### config.mk
export PLATFORM = asap7
export DESIGN_NAME = ga_generation_sequencer
export DESIGN_NICKNAME = d
export VERILOG_FILES = /design/src/rtl/ga_pkg.sv /design/src/rtl/ga_generation_sequencer_stage_watchdog.sv /design/src/rtl/ga_generation_sequencer.sv
export SDC_FILE = /design/constraint.sdc
export NUM_CORES = 1
export LEC_CHECK = 0
export ABC_AREA = 1
export BUFFER_PORTS_ARGS = -buffer_cell BUFx4_ASAP7_75t_R
export CAP_MARGIN = 0
export CELL_PAD_IN_SITES_DETAIL_PLACEMENT = 1
export CELL_PAD_IN_SITES_GLOBAL_PLACEMENT = 1
export CORE_MARGIN = 1.5
export CORE_UTILIZATION = 40
export CORNER = BC
export DETAILED_ROUTE_END_ITERATION = 10
export PLACE_DENSITY = 0.79
export SLEW_MARGIN = 25
export SYNTH_ARGS = -nofsm -noshare
export SYNTH_HDL_FRONTEND = slang
export SYNTH_HIERARCHICAL = 1
export SYNTH_MINIMUM_KEEP_SIZE = 0
export SYNTH_SLANG_ARGS = --single-unit
### constraint.sdc
# times in ps, capacitances in fF
create_clock -name clk -period 330 [get_ports clk]
set_input_delay 0 -clock clk [delete_from_list [all_inputs] [get_ports clk]]
set_output_delay 0 -clock clk [all_outputs]
set_load 0.5 [all_outputs]
### src/rtl/ga_pkg.sv
// Shared types and constants for the genetic-algorithm controller slice.
package ga_pkg;

  localparam int FIT_W    = 12;  // fitness word, matches the sorter input
  localparam int POP_SIZE = 50;  // individuals per generation
  localparam int IDX_W    = 6;   // index width covering POP_SIZE

  typedef enum logic [2:0] {
    S_IDLE,
    S_EVAL,
    S_SORT,
    S_CHECK,
    S_BREED,
    S_FINISH
  } ga_state_t;

endpackage

### src/rtl/ga_generation_sequencer_stage_watchdog.sv
// Per-stage timeout counter: restarts on stage entry, counts while the stage
// is outstanding and saturates at all-ones.
module stage_watchdog #(
  parameter int WDOG_W = 16
) (
  input  logic clk,
  input  logic rst_n,
  input  logic i_clear,
  input  logic i_enable,
  output logic o_expired
);

  localparam logic [WDOG_W-1:0] LAST = {{(WDOG_W-1){1'b1}}, 1'b0};

  logic [WDOG_W-1:0] r_cnt;

  // Wait-cycle counter, saturating at all-ones
  always_ff @(posedge clk or negedge rst_n) begin
    if (!rst_n)                      r_cnt <= '0;
    else if (i_clear)                r_cnt <= '0;
    else if (i_enable && !(&r_cnt))  r_cnt <= r_cnt + WDOG_W'(1);
  end

  // Flag on the cycle the count steps onto all-ones, so the sequencer leaves
  // the stage on the very edge the counter saturates.
  assign o_expired = i_enable && (r_cnt == LAST);

endmodule

### src/rtl/ga_generation_sequencer.sv
// Generation sequencer for one GA run: EVAL -> SORT -> CHECK -> BREED loop,
// stopping on target fitness or generation limit. Optional stage watchdog
// is compiled in with GA_WATCHDOG_EN.
module ga_generation_sequencer
  import ga_pkg::*;
#(
  parameter int FIT_W  = ga_pkg::FIT_W,
  parameter int GEN_W  = 10,
  parameter int WDOG_W = 16
) (
  input  logic             clk,
  input  logic             rst_n,
  input  logic             i_run,
  input  logic             i_abort,
  input  logic [GEN_W-1:0] i_max_gen,
  input  logic [FIT_W-1:0] i_target_fit,
  input  logic [FIT_W-1:0] i_best_fit,
  output logic             o_eval_start,
  input  logic             i_eval_done,
  output logic             o_sort_start,
  input  logic             i_sort_done,
  output logic             o_breed_start,
  input  logic             i_breed_done,
  output logic             o_busy,
  output logic             o_done,
  output logic             o_hit_target,
  output logic [GEN_W-1:0] o_gen_count,
  output logic             o_error
);

  ga_state_t        r_state, w_next;
  logic [GEN_W-1:0] r_max_gen, r_gen_count;
  logic [FIT_W-1:0] r_target_fit, r_best_fit_q;
  logic             r_hit_target, r_error;
  logic             r_eval_start, r_sort_start, r_breed_start, r_busy, r_done;
  logic             w_eval_start_d, w_sort_start_d, w_breed_start_d, w_busy_d, w_done_d;
  logic             w_in_stage, w_stage_done, w_wdog_expired;
  logic             w_fit_hit, w_gen_limit;

  assign w_in_stage  = (r_state == S_EVAL) || (r_state == S_SORT) || (r_state == S_BREED);
  assign w_fit_hit   = (r_best_fit_q >= r_target_fit);
  assign w_gen_limit = (r_gen_count == r_max_gen);

  // Stage completion, honoured only after the start pulse of the current state
  always_comb begin
    w_stage_done = 1'b0;
    case (r_state)
      S_EVAL:  w_stage_done = i_eval_done  && !r_eval_start;
      S_SORT:  w_stage_done = i_sort_done  && !r_sort_start;
      S_BREED: w_stage_done = i_breed_done && !r_breed_start;
      default: w_stage_done = 1'b0;
    endcase
  end

`ifdef GA_WATCHDOG_EN
  logic w_wd_clear;
  assign w_wd_clear = (w_next != r_state) &&
                      ((w_next == S_EVAL) || (w_next == S_SORT) || (w_next == S_BREED));

  stage_watchdog #(.WDOG_W(WDOG_W)) u_wdog (
    .clk       (clk),
    .rst_n     (rst_n),
    .i_clear   (w_wd_clear),
    .i_enable  (w_in_stage),
    .o_expired (w_wdog_expired)
  );
`else
  // No watchdog: expiry never fires for any legal WDOG_W.
  assign w_wdog_expired = (WDOG_W < 1);
`endif

  // State register
  always_ff @(posedge clk or negedge rst_n) begin
    if (!rst_n) r_state <= S_IDLE;
    else        r_state <= w_next;
  end

  // Next-state logic; abort beats any stage completion
  always_comb begin
    w_next = r_state;
    if (r_state != S_IDLE && i_abort) begin
      w_next = S_IDLE;
    end else begin
      case (r_state)
        S_IDLE:   if (i_run && !i_abort) w_next = S_EVAL;
        S_EVAL:   if (w_stage_done) w_next = S_SORT;
                  else if (w_wdog_expired) w_next = S_FINISH;
        S_SORT:   if (w_stage_done) w_next = S_CHECK;
                  else if (w_wdog_expired) w_next = S_FINISH;
        S_CHECK:  w_next = (w_fit_hit || w_gen_limit) ? S_FINISH : S_BREED;
        S_BREED:  if (w_stage_done) w_next = S_EVAL;
                  else if (w_wdog_expired) w_next = S_FINISH;
        S_FINISH: w_next = S_IDLE;
        default:  w_next = S_IDLE;
      endcase
    end
  end

  // Output decode from the upcoming state; starts fire only on state entry
  always_comb begin
    w_eval_start_d  = (w_next == S_EVAL)  && (r_state != S_EVAL);
    w_sort_start_d  = (w_next == S_SORT)  && (r_state != S_SORT);
    w_breed_start_d = (w_next == S_BREED) && (r_state != S_BREED);
    w_busy_d        = (w_next != S_IDLE);
    w_done_d        = (w_next == S_FINISH);
  end

  // Registered handshake and status outputs
  always_ff @(posedge clk or negedge rst_n) begin
    if (!rst_n) begin
      r_eval_start  <= 1'b0;
      r_sort_start  <= 1'b0;
      r_breed_start <= 1'b0;
      r_busy        <= 1'b0;
      r_done        <= 1'b0;
    end else begin
      r_eval_start  <= w_eval_start_d;
      r_sort_start  <= w_sort_start_d;
      r_breed_start <= w_breed_start_d;
      r_busy        <= w_busy_d;
      r_done        <= w_done_d;
    end
  end

  // Run context: limits latched at acceptance, counters and sticky flags
  always_ff @(posedge clk or negedge rst_n) begin
    if (!rst_n) begin
      r_max_gen    <= '0;
      r_target_fit <= '0;
      r_best_fit_q <= '0;
      r_gen_count  <= '0;
      r_hit_target <= 1'b0;
      r_error      <= 1'b0;
    end else begin
      if (r_state == S_IDLE && w_next == S_EVAL) begin
        r_max_gen    <= i_max_gen;
        r_target_fit <= i_target_fit;
        r_gen_count  <= '0;
        r_hit_target <= 1'b0;
        r_error      <= 1'b0;
      end
      if (r_state == S_SORT && w_next == S_CHECK)
        r_best_fit_q <= i_best_fit;
      if (r_state == S_BREED && w_next == S_EVAL)
        r_gen_count <= r_gen_count + GEN_W'(1);
      if (r_state == S_CHECK && w_next == S_FINISH && w_fit_hit)
        r_hit_target <= 1'b1;
      if (w_in_stage && w_next == S_FINISH)
        r_error <= 1'b1;
    end
  end

  assign o_eval_start  = r_eval_start;
  assign o_sort_start  = r_sort_start;
  assign o_breed_start = r_breed_start;
  assign o_busy        = r_busy;
  assign o_done        = r_done;
  assign o_hit_target  = r_hit_target;
  assign o_gen_count   = r_gen_count;
  assign o_error       = r_error;

endmodule

==> results of run 1 <==
## cell type report
class	count	area (um2)
clock inverter	1	0.0875
sequential	53	20.1
inverter	59	2.73
tap	84	2.45
clock buffer	7	0.656
timing repair buffer	155	13.0
fill	948	60.4
tie	54	2.36
multi-input combinational	265	29.8
## placed cells by master, fill, tap and decap left out, drive strengths merged
cell type,netlist,layout
XOR2,22,22
NOR2,64,64
XNOR2,16,16
AND2,6,6
DFFASRHQN,53,53
OAI22,2,2
AOI21,14,14
AOI221,1,1
NAND3,13,13
NAND2,44,44
OAI21,21,21
AOI22,3,3
TIELO,1,1
AO21,36,36
OA21,1,1
BUF,15,162
INV,59,60
TIEHI,1,53
NOR3,4,4
AND3,18,18
## worst max-delay path, delay by kind of cell (launching register included)
kind / cells / cell delay, ps
and+or+nand+nor: 5 / 115
AOI/OAI and AO/OA: 1 / 31
DFF: 1 / 64
buffers and inverters: 2 / 45
## stage by stage
step | utilization | cells | total power, mW
floorplan | - | 446 | 1.34
global placement | 0.483 | 576 | 1.42
detailed placement | 0.483 | 576 | 1.43
CTS | 0.541 | 678 | 1.64
global route | 0.541 | 678 | 1.70
finish | 0.541 | 678 | 1.63
## cells in the mapped netlist (all sizes together)
cell type / instances / area [um2]
XNOR2: 16 / 2.58
OA21: 1 / 0.102
DFFASRHQN: 53 / 20.1
NAND3: 13 / 2.22
AOI21: 14 / 1.63
AND2: 6 / 0.525
INV: 59 / 2.73
NOR3: 4 / 0.904
NOR2: 64 / 5.72
TIELO: 1 / 0.0437
TIEHI: 1 / 0.0437
AOI22: 3 / 0.437
OAI21: 21 / 2.45
AOI221: 1 / 0.204
AO21: 36 / 3.28
OAI22: 2 / 0.292
XOR2: 22 / 3.53
AND3: 18 / 1.60
NAND2: 44 / 4.37
BUF: 15 / 1.39
## timing repair
| item | CTS | global route |
|---|---|---|
| hold buffers | 94 | 0 |
| hold endpoints to repair | 88 | 0 |
| setup endpoints to repair | 0 | 0 |
## logic make-up after synthesis
kind of cell              count (synthesis)
AOI/OAI and AO/OA                        78
DFF                                      53
xor gates and xnor gates                 38
other                                     2
and+or+nand+nor                         149
buffers and inverters                    74
## metal layers
metal	up-vias	global-route usage
M7	-	0
M6	0	0
M5	0	0.0204
M4	33	0.0180
M3	156	0.150
M2	2110	0.148
M1	1565	-
## flip-flops by register name (all words and copies together), names as in the netlist
| register | flops |
|---|---|
| o_busy | 1 |
| o_eval_start | 1 |
| o_done | 1 |
| o_breed_start | 1 |
| o_gen_count | 10 |
| o_hit_target | 1 |
| o_sort_start | 1 |
| r_target_fit | 12 |
| r_state | 3 |
| r_best_fit_q | 12 |
| r_max_gen | 10 |
## path summary, 6_finish.rpt
path | from | end | slack [ps] | depth (start not counted)
min in group asynchronous | rst_n | r_target_fit[2] | 8 | 3
worst max register to register | r_state[0] | o_gen_count[8] | 67 | 8
worst min register to register | o_hit_target | o_hit_target | 55 | 2
worst max-delay path | r_state[0] | o_gen_count[8] | 67 | 8
worst min-delay path | i_breed_done | o_busy | 5 | 5
max in group asynchronous | rst_n | r_best_fit_q[5] | 274 | 3
## power breakdown
group | switching [mW] | internal (mW)
registers | 0.143 | 0.348
clock network | 0.0789 | 0.0464
logic | 0.515 | 0.500
==> flow_metrics.tcl, run 1 <==
set metrics [dict create \
    max-vdd-ir-drop_uv 5870 \
    synth_xor_area_frac 0.113 \
    path_clk_slew_ps 22 \
    synth_comb_area_leader "simple AND/OR/NAND/NOR gates" \
    synth_compound_area_frac 0.155 \
    drtIter0Drc 80 \
    yosys.area_share.adder 0 \
    route.m4.wl_um 76 \
    nets 634 \
    dpl.hpwl_um 813 \
    n_antenna_cell 0 \
    crit_arrival_ps 307 \
    place.gp.congestion 0.516 \
    cp.required_ps 374 \
    dieArea_um2 214 \
    grt_pass1_vias 3979 \
    finalHoldViolCount 0 \
    routedWlPerCell_um 1.74 \
    syn_avg_cell_area_um2 0.137 \
    top_layer "M5" \
    wirelength_um 1180 \
    grt_max_degree 54 \
    whs_ps 4.52 \
    cts_made_buffers 5 \
    final_max_slew_viol_count 0 \
    synth_area_um2 54.1 \
    rsz0062_at_grt "false" \
    worstMarginPinSlew_ps 200 \
    leakage_nw 37.2 \
    post-place-ws_ps 70.2 \
    worst_slack_ps 67.0 \
    clkLatencyLatePin_ps 46 \
    worst-setup-path-type "reg2reg" \
    port_buffers 56 \
    route.detailed.drc 0 \
    wl_m3_um 606 \
    postCtsResizedCells 0 \
    end_kind "flip-flop" \
    wl_m2_um 449 \
    skew_ps 4.64 \
    yosys.cell_types.count 32 \
    fmax_mhz 3800 \
    cp_slowest_cell "DFFASRHQNx1" \
    fin_setup_tns_ps 0 \
    tritoncts "done" \
    fin_crit_sh 0.797 \
    synth-seq-area-share 0.371 \
    root_buffer "BUFx4" \
    num_vias 3864 \
    final_cell_area_um2 71.2 \
    fp.dieW_um 14.6 \
    first_pass_iters 3 \
    areaGrowthSynthToFinish_pct 31.6 \
    min_path_type "in2reg" \
    crit_path_cell_trace "INVx3 -> AND3x1 -> NAND2x1 -> AO21x1 -> INVx2 -> NOR3x2 -> NAND3x1 -> NAND2x2" \
    critPathLaunchType "flip-flop" \
    coreArea_um2 132 \
    maxCapViolations 0 \
    cts_setup_buffers 0 \
    ctsHtreeMaxLevel 2 \
    ys_seq_elements 53 \
    grt_pass1_wl_um 1910 \
    synth_warnings 32 \
    cts.path.max_buffers 2 \
    grtUsageTotal 0.0694 \
    dieHeight_um 14.6 \
    viasPerCell 5.70 \
    fin_crit_ps 263 \
    drive_gt1_frac 0.406 \
    yosys.area_share.simple 0.283 \
    crit_fanout 14 \
    cp_slowest_stage_delay_ps 64 \
    initial_core_util 0.411 \
    grt_overflow 0 \
    num_rows 42 \
    cts.sinks 53 \
    postRouteAntennaNets 0 \
    synthCells 394 \
    setup_violations 0 \
    postPlaceCellArea_um2 63.6 \
    status "finished, final reports clean" \
    p_per_area_mw_per_mm2 22900 \
    slew_headroom 0.376 \
    pin_count 58 \
]
Power figures use the tool's default switching activity.
==> run 2: changes to the inputs <==
- clock period: 330 -> 250 ps (I/O delays scaled with it)
==> run 2 against run 1 <==
  * The flow now finishes with violations (negative setup slack)
  * Worst setup slack got worse by 68 ps
  * Global-route usage rose by 0.48 points
  * Final cell count up 4.0%
  * First-iteration DRC count up 16%
  * Critical path type unchanged
  * Critical path depth increased by 3
  * Register-to-register slack worse by 68 ps
  * Sequential share of layout area is 1.1 points lower
  * Combinational power grew 50%
  * Count of clock-buffer cells in the layout shrank 1
  * Highest routed layer unchanged
  * Routed wire length rose by 8.8%
  * Total power up 42%
  * Clock skew decreased by 0.93 ps
==> flow_metrics.tcl, run 2 (synthesis gave the netlist of run 1 again) <==
set metrics [dict create \
    drtIter0Drc 93 \
    dieHeight_um 14.6 \
    rsz0062_at_grt "true" \
    hold_path_startpoint "i_breed_done" \
    fp.dieW_um 14.6 \
    pwr-share-comb 0.654 \
    cts.sinks 53 \
    crit_arrival_ps 284 \
    status "finished, violations left" \
    grt_pass1_vias 4159 \
    place.gp.congestion 0.523 \
    pin_count 58 \
    cp.required_ps 283 \
    r2r_start "r_state[0]" \
    grt_overflow 0 \
    cts.path.max_buffers 2 \
    violations "negative setup slack" \
    final_cell_mix "93 x BUFx2, 61 x NOR2x1, 61 x BUFx4, 53 x DFFASRHQNx1, 53 x TIEHIx1" \
    viasPerCell 5.81 \
    slew_headroom 0.440 \
    min_path_cells 5 \
    p_per_area_mw_per_mm2 31300 \
    fmax_mhz 3980 \
    whs_ps 2.08 \
    wirelength_um 1280 \
    maxCapViolations 0 \
    root_buffer "BUFx4" \
    critPathLaunchType "flip-flop" \
    regToRegSetupSlack_ps -1 \
    min_to "o_busy" \
    postLayoutCoreUtil 0.564 \
    leakage_nw 40.7 \
    final_max_slew_viol_count 0 \
    nets 662 \
    max-vdd-ir-drop_uv 8790 \
    first_pass_iters 4 \
    grt_busiest_layer "M3" \
    postRouteAntennaNets 0 \
    dieArea_um2 214 \
    min_path_type "in2reg" \
    drive_gt1_frac 0.443 \
    ctsHtreeMaxLevel 2 \
    worstMarginPinSlew_ps 179 \
    p_sw_frac 0.439 \
    path_clk_slew_ps 21 \
    wl_m3_um 673 \
    route.m4.wl_um 98 \
    areaGrowthSynthToFinish_pct 37.1 \
    switching_power_mw 1.02 \
    worst_slack_ps -1.28 \
    dpl.hpwl_um 880 \
    use_m4 0.0222 \
    final-seq-area_um2 20.1 \
    final_common_cell "BUFx2" \
    clkPwrFrac 0.079 \
    timing.rr.end "o_gen_count[4]" \
    finalHoldViolCount 0 \
    setup_violations 5 \
    crit_fanout 8 \
    num_vias 4099 \
    p_int_mw 1.30 \
    clkLatencyLatePin_ps 46 \
    use_m2 0.149 \
    fill_cells 970 \
    grt.m3_usage 0.165 \
    grtUsageTotal 0.0743 \
    cts_made_buffers 5 \
    wl_m2_um 463 \
    grt_pass1_wl_um 2020 \
    finalPower_mw 2.32 \
    num_rows 42 \
    grt_max_degree 54 \
    tritoncts "done" \
    rr_worst_depth 11 \
    routedWlPerCell_um 1.82 \
    n_antenna_cell 0 \
    port_buffers 56 \
    pwr-share-seq 0.267 \
    top_regs "r_best_fit_q: 12 flops, r_target_fit: 12 flops" \
    skew_ps 3.70 \
    multi_input_area_um2 30.0 \
    post-place-ws_ps 2.57 \
    end_kind "flip-flop" \
    coreArea_um2 132 \
    fin_crit_sh 1.01 \
    route.detailed.drc 0 \
    fin_crit_ps 251 \
    worst-setup-path-type "reg2reg" \
    fin_setup_tns_ps -3.43 \
    initial_core_util 0.411 \
]
[run 2: changes by cell type in the layout (fill, tap and decap cells not counted), moves of 3 or more]
cell,before,now
BUFx6f,0,3
BUFx3,5,30
INVx2,8,11
INVx1,50,46
BUFx2,96,93
[run 2: worst max path at each step]
stage	start	to	slack, ps	cells after the start
CTS	r_state[0]	r_best_fit_q[10]	2	11
detailed placement	r_state[0]	r_best_fit_q[10]	3	11
global route	r_state[0]	o_gen_count[8]	-8	11
floorplan	r_state[0]	o_gen_count[7]	9	12
global placement	r_state[0]	r_best_fit_q[10]	6	11
finish	r_state[0]	o_gen_count[4]	-1	11
[run 2: layout make-up]
cell class | count | share of cell area
Timing Repair Buffer | 183 | 0.211
Tap cell | 84 | 0.0330
Inverter | 59 | 0.0377
Tie cell | 54 | 0.0318
Clock inverter | 1 | 0.000982
Sequential cell | 53 | 0.271
Clock buffer | 6 | 0.0100
Multi-Input combinational cell | 265 | 0.405
[run 2: worst max-delay path: stages (launching register included)]
cell	delay, ps
DFFASRHQNx1	57
NAND2x1	28
NOR2x1	18
AND3x4	25
INVx3	6
OAI21x1	8
NOR2x1	12
AOI21x1	18
NAND3x2	21
BUFx6f	19
OAI21x1	12
NAND2x2	9
[run 2: power groups by stage]
stage	registers (mW)	clock network (mW)	logic [mW]
2_1_floorplan	0.624	0	1.15
3_3_place_gp	0.628	0	1.31
3_5_place_dp	0.631	0	1.33
4_1_cts	0.622	0.184	1.46
5_1_grt	0.633	0.195	1.59
6_report	0.621	0.183	1.52
[run 2: timing repair]
action	4_1_cts	5_1_grt
resized for setup	0	12
setup buffers	3	9
setup endpoints to repair	9	16
endpoints found under the hold margin	87	0
hold buffers	93	0
pin swaps	0	21
[run 2: metal layers]
layer / vias to the layer above / part of all wire
M1: 1620 / -
M2: 2263 / 0.36
M3: 174 / 0.53
M4: 42 / 0.077
M5: 0 / 0.035
M6: 0 / 0
M7: - / 0
[run 2: per-stage QoR]
step                instance area [um2]  instances
finish                             74.2        705
global route                       74.2        705
CTS                                73.0        696
detailed placement                 65.1        593
global placement                   65.1        593
floorplan                          56.4        446
